## src/rtl/processing_unit.sv

```systemverilog
// Datapath: four general registers, PC, IR, address register, zero flag,
// two operand buses feeding a combinational ALU and a wide writeback bus.
module pu_reg #(
  parameter int W = 8
) (
  input  logic         clk,
  input  logic         rst,
  input  logic         load,
  input  logic [W-1:0] data_in,
  output logic [W-1:0] data_out
);

  logic [W-1:0] data_q;
  logic [W-1:0] data_d;

  always_comb begin
    data_d = data_q;
    if (load) data_d = data_in;
  end

  always_ff @(posedge clk) begin
    if (rst) data_q <= '0;
    else     data_q <= data_d;
  end

  assign data_out = data_q;

endmodule

module processing_unit #(
  parameter int word_size = 10,
  parameter int data_size = 8,
  parameter int op_size   = 4,
  parameter int Sel1_size = 3,
  parameter int Sel2_size = 3
) (
  output logic [word_size-1:0] instruction,
  output logic                 Zflag,
  output logic [word_size-4:0] address,
  input  logic [word_size-4:0] address_decoded,
  input  logic [data_size-1:0] constant_decoded,
  output logic [data_size-1:0] Bus_1a,
  output logic [data_size-1:0] Bus_1b,
  input  logic [word_size-1:0] mem_word,
  input  logic                 Load_R0,
  input  logic                 Load_R1,
  input  logic                 Load_R2,
  input  logic                 Load_R3,
  input  logic                 Load_PC,
  input  logic                 Inc_PC,
  input  logic [Sel1_size-1:0] Sel_Bus_1a_Mux,
  input  logic [Sel1_size-1:0] Sel_Bus_1b_Mux,
  input  logic                 Load_IR,
  input  logic                 Load_Add_R,
  input  logic                 Load_Reg_Z,
  input  logic [Sel2_size-1:0] Sel_Bus_2_Mux,
  input  logic                 clk,
  input  logic                 rst,
  output logic [data_size-1:0] R0_out,
  output logic [data_size-1:0] R1_out,
  output logic [data_size-1:0] R2_out,
  output logic [data_size-1:0] R3_out,
  output logic [data_size-1:0] PC_count
);

  wire  [word_size-1:0] Bus_2;
  logic [word_size-1:0] bus2_mux;
  logic [data_size-1:0] alu_res;
  logic [op_size-1:0]   opcode;

  logic [data_size-1:0] pc_q, pc_d;
  logic [word_size-1:0] ir_q, ir_d;
  logic [word_size-4:0] addr_q, addr_d;
  logic                 z_q, z_d;

  pu_reg #(.W(data_size)) R0 (
    .clk(clk), .rst(rst), .load(Load_R0),
    .data_in(Bus_2[data_size-1:0]), .data_out(R0_out)
  );
  pu_reg #(.W(data_size)) R1 (
    .clk(clk), .rst(rst), .load(Load_R1),
    .data_in(Bus_2[data_size-1:0]), .data_out(R1_out)
  );
  pu_reg #(.W(data_size)) R2 (
    .clk(clk), .rst(rst), .load(Load_R2),
    .data_in(Bus_2[data_size-1:0]), .data_out(R2_out)
  );
  pu_reg #(.W(data_size)) R3 (
    .clk(clk), .rst(rst), .load(Load_R3),
    .data_in(Bus_2[data_size-1:0]), .data_out(R3_out)
  );

  always_comb begin
    Bus_1a = '0;
    case (Sel_Bus_1a_Mux)
      3'd0:    Bus_1a = R0_out;
      3'd1:    Bus_1a = R1_out;
      3'd2:    Bus_1a = R2_out;
      3'd3:    Bus_1a = R3_out;
      3'd4:    Bus_1a = pc_q;
      3'd5:    Bus_1a = constant_decoded;
      default: Bus_1a = '0;
    endcase
  end

  always_comb begin
    Bus_1b = '0;
    case (Sel_Bus_1b_Mux)
      3'd0:    Bus_1b = R0_out;
      3'd1:    Bus_1b = R1_out;
      3'd2:    Bus_1b = R2_out;
      3'd3:    Bus_1b = R3_out;
      3'd4:    Bus_1b = pc_q;
      3'd5:    Bus_1b = constant_decoded;
      default: Bus_1b = '0;
    endcase
  end

  assign opcode = ir_q[word_size-1 -: op_size];

  // Carry out of add/sub/shift is intentionally dropped.
  always_comb begin
    alu_res = Bus_1a;
    case (opcode)
      4'b0000: alu_res = Bus_1a + Bus_1b;
      4'b0001: alu_res = Bus_1a - Bus_1b;
      4'b0010: alu_res = Bus_1a & Bus_1b;
      4'b0011: alu_res = Bus_1a | Bus_1b;
      4'b0100: alu_res = Bus_1a ^ Bus_1b;
      4'b0101: alu_res = ~Bus_1a;
      4'b0110: alu_res = Bus_1a << 1;
      4'b0111: alu_res = Bus_1a >> 1;
      4'b1000: alu_res = Bus_1b;
      default: alu_res = Bus_1a;
    endcase
  end

  always_comb begin
    bus2_mux = '0;
    case (Sel_Bus_2_Mux)
      3'd0:    bus2_mux[data_size-1:0] = alu_res;
      3'd1:    bus2_mux[data_size-1:0] = Bus_1a;
      3'd2:    bus2_mux = mem_word;
      3'd3:    bus2_mux[word_size-4:0] = address_decoded;
      3'd4:    bus2_mux[data_size-1:0] = constant_decoded;
      default: bus2_mux = '0;
    endcase
  end

  assign Bus_2 = bus2_mux;

  always_comb begin
    pc_d   = pc_q;
    ir_d   = ir_q;
    addr_d = addr_q;
    z_d    = z_q;
    if (Load_PC)     pc_d   = Bus_2[data_size-1:0];
    else if (Inc_PC) pc_d   = pc_q + 1'b1;
    if (Load_IR)     ir_d   = Bus_2;
    if (Load_Add_R)  addr_d = Bus_2[word_size-4:0];
    if (Load_Reg_Z)  z_d    = (alu_res == '0);
  end

  always_ff @(posedge clk) begin
    if (rst) begin
      pc_q   <= '0;
      ir_q   <= '0;
      addr_q <= '0;
      z_q    <= 1'b0;
    end else begin
      pc_q   <= pc_d;
      ir_q   <= ir_d;
      addr_q <= addr_d;
      z_q    <= z_d;
    end
  end

  assign instruction = ir_q;
  assign Zflag       = z_q;
  assign address     = addr_q;
  assign PC_count    = pc_q;

endmodule

```

## config.mk

```make
export PLATFORM = asap7
export DESIGN_NAME = processing_unit
export DESIGN_NICKNAME = d
export VERILOG_FILES = /design/src/rtl/processing_unit.sv
export SDC_FILE = /design/constraint.sdc
export NUM_CORES = 1
export LEC_CHECK = 0
export ABC_CLOCK_PERIOD_IN_PS = 1680
export BUFFER_PORTS_ARGS = -buffer_cell BUFx2_ASAP7_75t_R
export CAP_MARGIN = 20
export CORE_AREA = 1.2 1.2 13 13.2
export CORNER = TC
export DETAILED_ROUTE_END_ITERATION = 10
export DIE_AREA = 0 0 14.2 14.4
export GPL_ROUTABILITY_DRIVEN = 0
export PLACE_DENSITY = 0.87
export REMOVE_ABC_BUFFERS = 1
export SLEW_MARGIN = 25
export SYNTH_ARGS = -nofsm -noshare
export SYNTH_HDL_FRONTEND = slang
export SYNTH_SLANG_ARGS = --single-unit
export TNS_END_PERCENT = 30
```

## constraint.sdc

```tcl
# times in ps, capacitances in fF
create_clock -name clk -period 1680 [get_ports clk]
set_input_delay 0 -clock clk [delete_from_list [all_inputs] [get_ports clk]]
set_output_delay 0 -clock clk [all_outputs]
set_load 5 [all_outputs]
```

* Yosys cells after proc, flatten, opt, wreduce, memory -nomap -nowiden
Index checks and enable logic that the tools add are counted.
Cells by class: reduce and logical (&&, ||, !) cells 6, add/subtract/negate cells 3, bitwise logic cells 4, equality and inequality tests 22, mux-type cells 8
Operators by type and width (count):
- 8-bit case mux with 6 select lines | 2
- 8-bit case mux with 9 select lines | 1
- 7-bit case mux with 5 select lines | 1
- 3-bit by 2-bit == test with 1-bit output (second input constant) | 6
- 4-bit by 3-bit == test with 1-bit output (second input constant) | 4
- 8-bit 2-to-1 mux | 2
- 3-bit == test (second input constant) | 5
- 3-bit by 1-bit == test with 1-bit output (second input constant) | 3
- 3-bit zero test | 3
- 8-bit by 1-bit adder with 8-bit output (second input constant) | 1
- 8-bit adder | 1
- 8-bit AND | 1
- 4-bit by 2-bit == test with 1-bit output (second input constant) | 2
- 8-bit zero test | 1
- 8-bit inverter | 1
- 8-bit bitwise OR | 1
- 8-bit subtractor | 1
- 8-bit XOR | 1
- 4-bit by 1-bit == test with 1-bit output (second input constant) | 1
- 4-bit == test (second input constant) | 1
- 4-bit zero test | 1
- 1-bit case mux with 4 select lines | 1
- 2-bit 2-to-1 mux | 1
- 2-bit nonzero test | 1
Word-level totals: register bits after elaboration 58, output and inout bits 74, word-level logic and storage cells 51

* Logic depth before layout (Yosys ltp)
Gate-level depths: netlist of run 1.
word-level depth 6, depth in mapped cells 18, mapped depth without buffers 16

* Cells and area by module
A second synthesis of run 1 with hierarchy kept.
Second synthesis, totals: cells, all modules 685, area total of the unflattened synthesis 77.274 µm²
By module, submodules not included:
- processing_unit | sequential area each 7.582 µm², area each 55.637 µm², instances 1, cells each 517
- pu_reg | sequential area each 2.333 µm², area each 5.409 µm², instances 4, cells each 42

* Worst setup path before layout of run 1
OpenSTA, ideal clock, no wires.
path type register to register, from register ir_q[7] (netlist: instruction[7]), to register R0.data_q[3] (netlist: R0.data_out[3]), path slack 1104.0 ps, required time 1673.2 ps, arrival time 569.2 ps, setup time 6.8 ps, cell stages (with the launch flop) 19, cells stage by stage DFFHQNx1 BUFx6f INVx1 OR3x1 BUFx2 OR2x2 AND2x2 XNOR2x2 FAx1 INVx1 FAx1 FAx1 AOI22x1 AND4x1 AO21x1 OA21x2 BUFx2 NAND2x1 OA211x2
Between the ends: longest elaborated chain between the ends 3, elaborated cells on any way between the ends 11
Ends and longest elaborated chain:
- start, declared | line 72 | logic [word_size-1:0] ir_q, ir_d;
- start signal, assigned | line 172 | ir_q <= ir_d;
- 4-bit == test (tied with other cells) | line 124 | case (opcode)
- 8-bit case mux with 9 select lines (*) | line 124
- 7-bit case mux with 5 select lines (*) | line 140 | case (Sel_Bus_2_Mux)
- end signal, assigned | line 23 | else data_q <= data_d;
- end, declared | line 13 | logic [W-1:0] data_q;
Mark *: on every way between the ends. The rest lies on a longest branch, timed or not. A chain may end at the register's enable or synchronous reset.

* Final worst setup path of run 1
from register ir_q[9] (netlist: instruction[9]), to register R1.data_q[3] (netlist: R1.data_out[3])
Between the ends: longest elaborated chain between the ends 3, elaborated cells on any way between the ends 11
Ends and longest elaborated chain (line):
- 4-bit == test (tied with other cells) | 124
- 8-bit case mux with 9 select lines (*) | 124
- 7-bit case mux with 5 select lines (*) | 140
- end signal, assigned | 23
- end, declared | 13
Marks and branches as above.

==> flow_metrics.py, run 1 <==
metrics = {
    "status": {
        "outcome": "completed",
    },
    "synth": {
        "synth_xor_xnor_area_share": 0.0345,
        "seq_area_frac_synth": 0.202,
        "synth_compound_area_frac": 0.359,
        "synth_seq_cells": 58,
        "synth_top_area_share": 0.202,
        "syn_avg_cell_area_um2": 0.112,
        "async_reset_ff_frac": 0,
        "synth_comb_area_leader": "compound AO/OA/AOI/OAI gates",
        "yosysWarnings": 1,
        "synthAdderAreaFrac": 0.0105,
        "syn_area_um2": 83.6,
        "synth_cell_types": 44,
        "synth_flop_cell": "DFFHQNx1",
        "synth_top_cell_by_area": "DFFHQNx1",
        "ys_top_cells_by_area": "DFFHQNx1, AO21x1, NAND2x1, OA211x2, OA21x2",
        "synth_cells": 743,
        "synth-simple-area-share": 0.289,
    },
    "grt": {
        "track_usage": 0.135,
        "grt_pass1_vias": 7012,
        "grt_overflow": 0,
        "grt_start_max_net_pins": 41,
        "grt_first_pass_wirelength_mm": 3.55,
    },
    "worst_setup_path": {
        "crit_path_start_kind": "register",
        "required_ps": 1737,
        "arrival_ps": 680,
        "endpoint_kind": "register",
        "reg2reg_slack_ps": 1057,
        "cp_max_fo": 11,
        "rr_startpoint": "instruction[9]$_SDFFE_PP0P_",
        "r2r_cells": 15,
        "critPathKind": "register to register",
        "r2r-end": "R1.data_out[3]$_SDFFE_PP0P_",
    },
    "sta": {
        "relSlewSlack": 0.425,
        "skew_ps": 4.29,
        "layout_min_cycle_time_ps": 623,
        "min_period_over_period": 0.371,
        "setup_viol": 0,
        "finalHoldViolations": 0,
        "tns_ps": 0,
        "worst_slack_ps": 1057,
        "slew_violations": 0,
        "tightest_slew_ps": 184,
        "fmax_mhz": 1600,
        "rsz0062_at_grt": "false",
    },
    "final_layout": {
        "diodes": 0,
        "fill_cells": 709,
        "multi_input_area_um2": 58.0,
        "fin_area_um2": 94.3,
        "stdcell_count": 930,
        "final_layout_size_suffix_gt1_frac": 0.402,
        "nets": 887,
        "area_growth_pct": 12.8,
        "regArea_um2": 16.9,
    },
    "detailed_routing": {
        "drtIter0Drc": 168,
        "routedWlPerCell_um": 2.50,
        "vias_per_cell": 8.37,
        "dr.pass1.iters": 4,
        "totalWireLength_mm": 2.33,
        "ant_nets": 0,
        "drc": 0,
        "dr_total_vias": 7787,
    },
    "floorplan": {
        "die_x_um": 14.2,
        "core_area_um2": 136,
        "row_count": 43,
        "start_util": 0.614,
        "die_height_um": 14.4,
        "die-area_um2": 204,
        "io_pins": 119,
    },
    "placement": {
        "pre_cts_ws_ps": 1071,
        "place_area_um2": 90.4,
        "placed_cells": 894,
        "hpwl_mm": 1.79,
        "port_buffers": 118,
    },
    "clocking": {
        "cts_tree": "done",
        "clkSinkCount": 58,
        "root_buffer": "BUFx4",
        "clk_path_buf_depth": 2,
        "h-tree-depth": 3,
        "clk_latency_ps": 63,
        "path_clk_slew_ps": 21,
        "cts_inserted_buffers": 9,
    },
    "pwr": {
        "power_per_cell_area_nw_per_um2": 1810,
        "vdd_drop_max_uv": 826,
        "power_leakage_nw": 80.1,
    },
    "hold_path": {
        "hold_class": "primary input to register",
        "hold-path-cell-count": 4,
        "min_from": "constant_decoded[4]",
        "hold_end": "PC_count[4]$_SDFFE_PP0P_",
    },
    "flow_run": {
        "drv_cap": 0,
    },
}
==> synthesized netlist by cell type, types with 8 or more instances <==
cell and instances:
INVx1 94, NOR3x1 8, AND4x1 14, AO21x1 63
XNOR2x2 16, OR2x2 8, BUFx2 48, OA211x2 42
OA21x2 48, AO32x1 14, AND2x2 42, AOI22x1 15
NOR2x1 23, NAND2x1 60, DFFHQNx1 58, AND3x1 47
AOI211x1 16, OR3x1 43, AOI21x1 8
==> critical path: stages, from the launching register on <==
cell	delay, ps
DFFHQNx1	92
INVx1	44
OR3x1	59
OR2x2	41
AND2x2	24
XNOR2x2	28
FAx1	21
INVx1	26
FAx1	45
FAx1	65
AOI22x1	22
AND4x1	36
AO21x1	22
OA21x2	38
NAND2x1	12
OA211x2	38
==> per-layer routing <==
metal / share of wire / vias up / wire [um] / track usage
M7: 0 / - / 0 / 0
M6: 0 / 0 / 0 / 0
M2: 0.31 / 4044 / 713 / 0.295
M4: 0.16 / 108 / 381 / 0.0396
M5: 0.038 / 2 / 89 / 0.0393
M3: 0.49 / 802 / 1140 / 0.282
M1: - / 2831 / - / -
==> timing repair <==
action,in CTS,in global routing
hold buffers,20,0
setup buffers,0,0
endpoints found under the hold margin,49,0
endpoints found under the setup margin,0,0
gates resized for setup,0,0
==> worst max path at each step <==
stage	startpoint	end	cells after the start
2_1_floorplan	instruction[9]$_SDFFE_PP0P_	R0.data_out[3]$_SDFFE_PP0P_	15
5_1_grt	instruction[9]$_SDFFE_PP0P_	R0.data_out[3]$_SDFFE_PP0P_	15
6_report	instruction[9]$_SDFFE_PP0P_	R1.data_out[3]$_SDFFE_PP0P_	15
3_3_place_gp	instruction[9]$_SDFFE_PP0P_	instruction[3]$_SDFFE_PP0P_	15
4_1_cts	instruction[9]$_SDFFE_PP0P_	R1.data_out[3]$_SDFFE_PP0P_	15
3_5_place_dp	instruction[9]$_SDFFE_PP0P_	R1.data_out[5]$_SDFFE_PP0P_	15
==> registers in the layout, summed over array words and instances (netlist names) <==
register	cells
instruction	10
address	7
R3.data_out	8
PC_count	8
R0.data_out	8
R1.data_out	8
R2.data_out	8
Zflag	1
==> power by group <==
| group | internal (mW) | switching [mW] |
|---|---|---|
| clock | 0.0268 | 0.0166 |
| sequential | 0.0446 | 0.00308 |
| combinational | 0.0336 | 0.0457 |
==> final cells by class <==
cell class / count / share of cell area
flip-flops and latches: 58 / 0.179
clock buffers: 15 / 0.0244
well taps: 86 / 0.0266
inverters: 98 / 0.0462
clock inverters: 1 / 0.000773
repair buffers: 139 / 0.108
multi-input cells: 533 / 0.615
==> cell usage in the layout (no fill, tap or decap), types with 4 or more instances in the layout <==
cell	netlist	layout
AO221x1	4	4
OA31x2	4	4
AOI21x1	8	8
AND4x1	14	14
OA211x2	42	42
NOR3x1	8	8
AOI221x1	4	4
DFFHQNx1	58	58
OR4x1	7	7
AO22x1	5	5
OR3x1	43	43
OA21x2	48	48
AO31x2	4	4
NAND2x1	60	60
BUFx4	0	9
OAI21x1	7	7
AOI211x1	16	16
AOI22x1	15	15
BUFx2	48	139
INVx1	94	94
NOR2x1	23	23
AO32x1	14	14
AND3x1	47	47
XNOR2x2	16	16
NAND3x1	4	4
OR2x2	8	8
OAI22x1	4	4
AO21x1	63	63
AND2x2	42	42
==> metrics by stage <==
stage               hold WS, ps  utilization  total power [mW]
global placement           42.8        0.665             0.126
detailed placement         43.2        0.665             0.126
finish                     4.24        0.693             0.171
CTS                        2.79        0.693             0.169
floorplan                 -5.29            -             0.109
global route               4.84        0.693             0.174
==> kinds of logic after synthesis <==
family	after synthesis
AND/OR/NAND/NOR	261
AO/OA/AOI/OAI	249
buffers and inverters	152
flip-flops	58
XOR/XNOR	18
adder cells (fa/ha/maj)	5
(Power assumes the default switching activity.)
==> run 2, diff against run 1 <==
ABC_CLOCK_PERIOD_IN_PS = 622   (was 1680)
CORE_AREA = 1.2 1.2 13.4 13.6   (was 1.2 1.2 13 13.2)
DIE_AREA = 0 0 14.6 14.8   (was 0 0 14.2 14.4)
PLACE_DENSITY = 0.82   (was 0.87)
clock period = 622 ps   (was 1680 ps; I/O delays follow)
==> flow_metrics.py, run 2 (synthesis gave the netlist of run 1 again) <==
metrics = {
    "sta": {
        "tightest_slew_ps": 141,
        "timing.hold.ws_ps": 3.00,
        "min_period_over_period": 0.922,
        "setup_viol": 0,
        "tns_ps": 0,
        "fmax_mhz": 1740,
        "slew_violations": 0,
        "skew_ps": 3.88,
        "finalHoldViolations": 0,
        "rsz0062_at_grt": "false",
        "layout_min_cycle_time_ps": 574,
        "relSlewSlack": 0.558,
    },
    "clocking": {
        "clk_latency_ps": 63,
        "clkSinkCount": 58,
        "clk_path_buf_depth": 2,
        "cts_tree": "done",
        "path_clk_slew_ps": 19,
        "h-tree-depth": 3,
        "ctsResizeCount": 0,
        "cts_setup_buffers": 0,
        "root_buffer": "BUFx4",
        "cts_inserted_buffers": 9,
    },
    "floorplan": {
        "row_count": 45,
        "die-area_um2": 216,
        "core_area_um2": 148,
        "die_x_um": 14.6,
        "io_pins": 119,
        "die_height_um": 14.8,
        "start_util": 0.566,
    },
    "status": {
        "outcome": "completed",
    },
    "pwr": {
        "vdd_drop_max_uv": 1150,
        "power_per_cell_area_nw_per_um2": 4550,
        "power_leakage_nw": 80.2,
    },
    "final_layout": {
        "diodes": 0,
        "largest_reg_flops": 10,
        "nets": 897,
        "final_layout_size_suffix_gt1_frac": 0.407,
        "area_growth_pct": 13.1,
        "mostFrequentLayoutCells": "BUFx2, INVx1, AO21x1",
        "fill_cells": 808,
        "layout_commonest_cell": "BUFx2",
        "regArea_um2": 16.9,
        "multi_input_area_um2": 58.0,
    },
    "worst_setup_path": {
        "cp_max_fo": 10,
        "critPathKind": "register to register",
        "cp_slowest_cell": "DFFHQNx1",
        "crit_path_start_kind": "register",
        "arrival_ps": 630,
        "critPathTopFamily": "simple AND/OR/NAND/NOR gates",
        "slowest_delay_ps": 79,
        "cpMostUsedCell": "FAx1",
        "required_ps": 679,
        "crit_chain": "INVx1 -> OR3x1 -> OR2x2 -> AND2x2 -> XNOR2x2 -> FAx1 -> INVx1 -> FAx1 -> FAx1 -> AOI22x1 -> AND4x1 -> AO21x1 -> OA21x2 -> NAND2x1 -> OA211x2",
        "crit_buf_inv": 2,
        "endpoint_kind": "register",
    },
    "detailed_routing": {
        "vias_per_cell": 8.32,
        "routed-wl-m4_um": 360,
        "dr_total_vias": 7837,
        "wl_m2_um": 743,
        "wl_m3_mm": 1.19,
        "drtIter0Drc": 246,
        "dr.pass1.iters": 4,
        "drc": 0,
        "ant_nets": 0,
        "routedWlPerCell_um": 2.54,
        "totalWireLength_mm": 2.39,
    },
    "hold_path": {
        "hold_class": "primary input to register",
    },
    "grt": {
        "grt_pass1_vias": 7145,
        "grt_overflow": 0,
        "grt_first_pass_wirelength_mm": 3.63,
        "track_usage": 0.133,
        "grt_start_max_net_pins": 42,
    },
    "placement": {
        "port_buffers": 118,
        "hpwl_mm": 1.87,
    },
    "flow_run": {
        "drv_cap": 0,
    },
}
[run 2: cell count changes in the layout (fill, tap and decap cells not counted), sizes merged]
cell,delta
BUF,+8
[run 2: repair_timing]
item | in CTS | in global routing
setup endpoints to repair | 0 | 0
hold buffers | 19 | 0
endpoints found under the hold margin | 46 | 0
[run 2: worst paths after layout]
kind,slack [ps],cells past startpoint,to,startpoint
worst min-delay path,3,3,instruction[7]$_SDFFE_PP0P_,Load_IR
worst max register to register,48,15,instruction[3]$_SDFFE_PP0P_,instruction[7]$_SDFFE_PP0P_
worst max-delay path,48,15,instruction[3]$_SDFFE_PP0P_,instruction[7]$_SDFFE_PP0P_
worst min register to register,62,1,R0.data_out[4]$_SDFFE_PP0P_,R0.data_out[4]$_SDFFE_PP0P_
[run 2: power breakdown]
part	total (mW)	internal (mW)	switching (mW)
logic	0.217	0.0921	0.124
clock network	0.0855	0.0458	0.0398
registers	0.128	0.121	0.00770
total	0.430	0.259	0.172
[run 2: stage by stage]
stage	setup slack [ps]	utilization	power, mW	instances	instance area, um^2
6_report	48.4	0.640	0.430	942	94.5
5_1_grt	28.0	0.640	0.442	942	94.5
4_1_cts	55.4	0.640	0.428	942	94.5
3_5_place_dp	60.8	0.620	0.344	909	91.5
3_3_place_gp	71.5	0.620	0.341	909	91.5
2_1_floorplan	27.7	-	0.296	689	79.2
[run 2: worst reg2reg max path, stage by stage, from the launching register on]
cell	delay, ps
DFFHQNx1	79
INVx1	37
OR3x1	40
OR2x2	33
AND2x2	25
XNOR2x2	28
FAx1	21
INVx1	24
FAx1	45
FAx1	66
AOI22x1	23
AND4x1	37
AO21x1	22
OA21x2	36
NAND2x1	15
OA211x2	38
[run 2: layout make-up]
cell class,instances,area share
flip-flops and latches,58,0.179
well taps,90,0.0278
multi-input cells,533,0.613
clock inverters,1,0.000771
repair buffers,149,0.117
clock buffers,13,0.0165
inverters,98,0.0461
[run 2: per-layer routing]
metal  GRT usage  share of wire  vias up
M1             -              -     2848
M2         0.277           0.31     4072
M7             0              0        -
M5        0.0350          0.041        4
M6             0        0.00042        2
M3         0.287           0.50      790
M4        0.0443           0.15      121
==> run 3, diff against run 2 <==
CTS_BUF_LIST = BUFx8_ASAP7_75t_R BUFx16f_ASAP7_75t_R   (was default)
HOLD_SLACK_MARGIN = 2.0   (was default)
==> flow_metrics.py, run 3 (synthesis gave the netlist of run 1 again) <==
metrics = {
    "clocking": {
        "root_buffer": "BUFx8",
        "clk_path_buf_depth": 2,
        "cts_inserted_buffers": 9,
        "h-tree-depth": 3,
        "ctsResizeCount": 0,
        "path_clk_slew_ps": 14,
        "clk_latency_ps": 56,
        "cts_tree": "done",
        "clkSinkCount": 58,
    },
    "pwr": {
        "power_leakage_nw": 80.2,
        "vdd_drop_max_uv": 1530,
        "power_per_cell_area_nw_per_um2": 4760,
    },
    "detailed_routing": {
        "drtIter0Drc": 255,
        "routedWlPerCell_um": 2.56,
        "dr.pass1.iters": 4,
        "drc": 0,
        "vias_per_cell": 8.35,
        "dr_total_vias": 7766,
        "totalWireLength_mm": 2.39,
        "ant_nets": 0,
    },
    "worst_setup_path": {
        "arrival_ps": 619,
        "path_depth": 15,
        "critPathTopFamily": "simple AND/OR/NAND/NOR gates",
        "cp_max_fo": 10,
        "crit_path_start": "instruction[7]$_SDFFE_PP0P_",
        "crit_chain": "INVx1 -> OR3x1 -> OR2x2 -> AND2x2 -> XNOR2x2 -> FAx1 -> INVx1 -> FAx1 -> FAx1 -> AOI22x1 -> AND4x1 -> AO21x1 -> OA21x2 -> NAND2x1 -> OA211x2",
        "required_ps": 671,
        "crit_buf_inv": 2,
        "r2r_cells": 15,
        "endpoint_kind": "register",
        "rr_startpoint": "instruction[7]$_SDFFE_PP0P_",
        "critPathKind": "register to register",
        "cp_slowest_cell": "DFFHQNx1",
        "slowest_delay_ps": 78,
        "cpMostUsedCell": "FAx1",
        "crit_path_start_kind": "register",
    },
    "final_layout": {
        "nets": 885,
        "regArea_um2": 16.9,
        "layout_commonest_cell": "BUFx2",
        "utilization": 0.638,
        "diodes": 0,
        "largest_reg_flops": 10,
        "fill_cells": 809,
        "final_layout_size_suffix_gt1_frac": 0.399,
        "mostFrequentLayoutCells": "BUFx2, INVx1, AO21x1",
        "multi_input_area_um2": 58.0,
        "area_growth_pct": 12.6,
    },
    "sta": {
        "layout_min_cycle_time_ps": 570,
        "relSlewSlack": 0.561,
        "slew_violations": 0,
        "setup_viol": 0,
        "finalHoldViolations": 0,
        "rsz0062_at_grt": "false",
        "min_period_over_period": 0.917,
        "tightest_slew_ps": 141,
        "fmax_mhz": 1750,
        "tns_ps": 0,
        "skew_ps": 4.41,
    },
    "floorplan": {
        "io_pins": 119,
        "start_util": 0.566,
        "core_area_um2": 148,
        "row_count": 45,
        "die-area_um2": 216,
        "die_height_um": 14.8,
        "die_x_um": 14.6,
    },
    "status": {
        "outcome": "completed",
    },
    "grt": {
        "grt_pass1_vias": 7075,
        "grt_first_pass_wirelength_mm": 3.62,
        "grt_overflow": 0,
        "track_usage": 0.133,
        "grt_start_max_net_pins": 42,
    },
    "placement": {
        "hpwl_mm": 1.87,
        "port_buffers": 118,
    },
    "hold_path": {
        "hold-path-cell-count": 3,
        "min_from": "Load_R1",
        "hold_class": "primary input to register",
    },
    "flow_run": {
        "drv_cap": 0,
    },
}
==> run 3: changes by cell type in the layout (fill, tap and decap cells not counted) <==
cell | previous run | this run
BUFx4 | 9 | 0
BUFx4f | 2 | 0
BUFx2 | 137 | 125
BUFx10 | 2 | 0
BUFx8 | 0 | 11
INVx2 | 3 | 5
==> run 3: timing repair <==
action / in CTS / in global routing
hold buffers: 7 / 0
endpoints found under the hold margin: 20 / 0
setup buffers: 0 / 0
==> run 3: stage by stage <==
stage	total power [mW]	setup slack [ps]	instances	hold slack, ps	area, um^2
final	0.448	51.9	930	1.73	94.1
after global routing	0.459	29.9	930	2.18	94.1
after CTS	0.445	56.8	930	2.02	94.1
after detailed placement	0.344	60.8	909	41.7	91.5
after global placement	0.341	71.5	909	42.7	91.5
after floorplan	0.296	27.7	689	-5.29	79.2
==> run 3: worst reg2reg max path: stages, from the launching register on <==
cell and delay [ps]:
DFFHQNx1 78, INVx1 37, OR3x1 40, OR2x2 33
AND2x2 25, XNOR2x2 28, FAx1 21, INVx1 24
FAx1 45, FAx1 65, AOI22x1 22, AND4x1 37
AO21x1 22, OA21x2 36, NAND2x1 14, OA211x2 38
==> run 3: area by class of cell <==
cell class                 count  area share
tap                           90      0.0279
clock inverter                 3     0.00201
clock buffer                  11      0.0204
multi-input combinational    533       0.616
inverter                      98      0.0463
sequential                    58       0.180
timing repair buffer         137       0.108
==> run 3: path summary, 6_finish.rpt <==
| check | endpoint | slack [ps] |
|---|---|---|
| worst min register to register | R0.data_out[4]$_SDFFE_PP0P_ | 61 |
| worst min-delay path | R1.data_out[5]$_SDFFE_PP0P_ | 2 |
| worst max register to register | instruction[3]$_SDFFE_PP0P_ | 52 |
| worst max-delay path | instruction[3]$_SDFFE_PP0P_ | 52 |
==> run 3: layer usage <==
metal	share of wire	track usage	vias to the layer above	wire length, um
M1	-	-	2824	-
M2	0.31	0.276	4061	745
M3	0.50	0.285	786	1190
M4	0.15	0.0417	95	357
M5	0.039	0.0395	0	93
M6	0	0	0	0
M7	0	0	-	0
==> run 3: power breakdown <==
group          leakage, nW  total [mW]  switching, mW  internal (mW)
clock network         2.81       0.103         0.0421         0.0609
logic                 64.3       0.215          0.124         0.0912
registers             13.1       0.129        0.00772          0.122
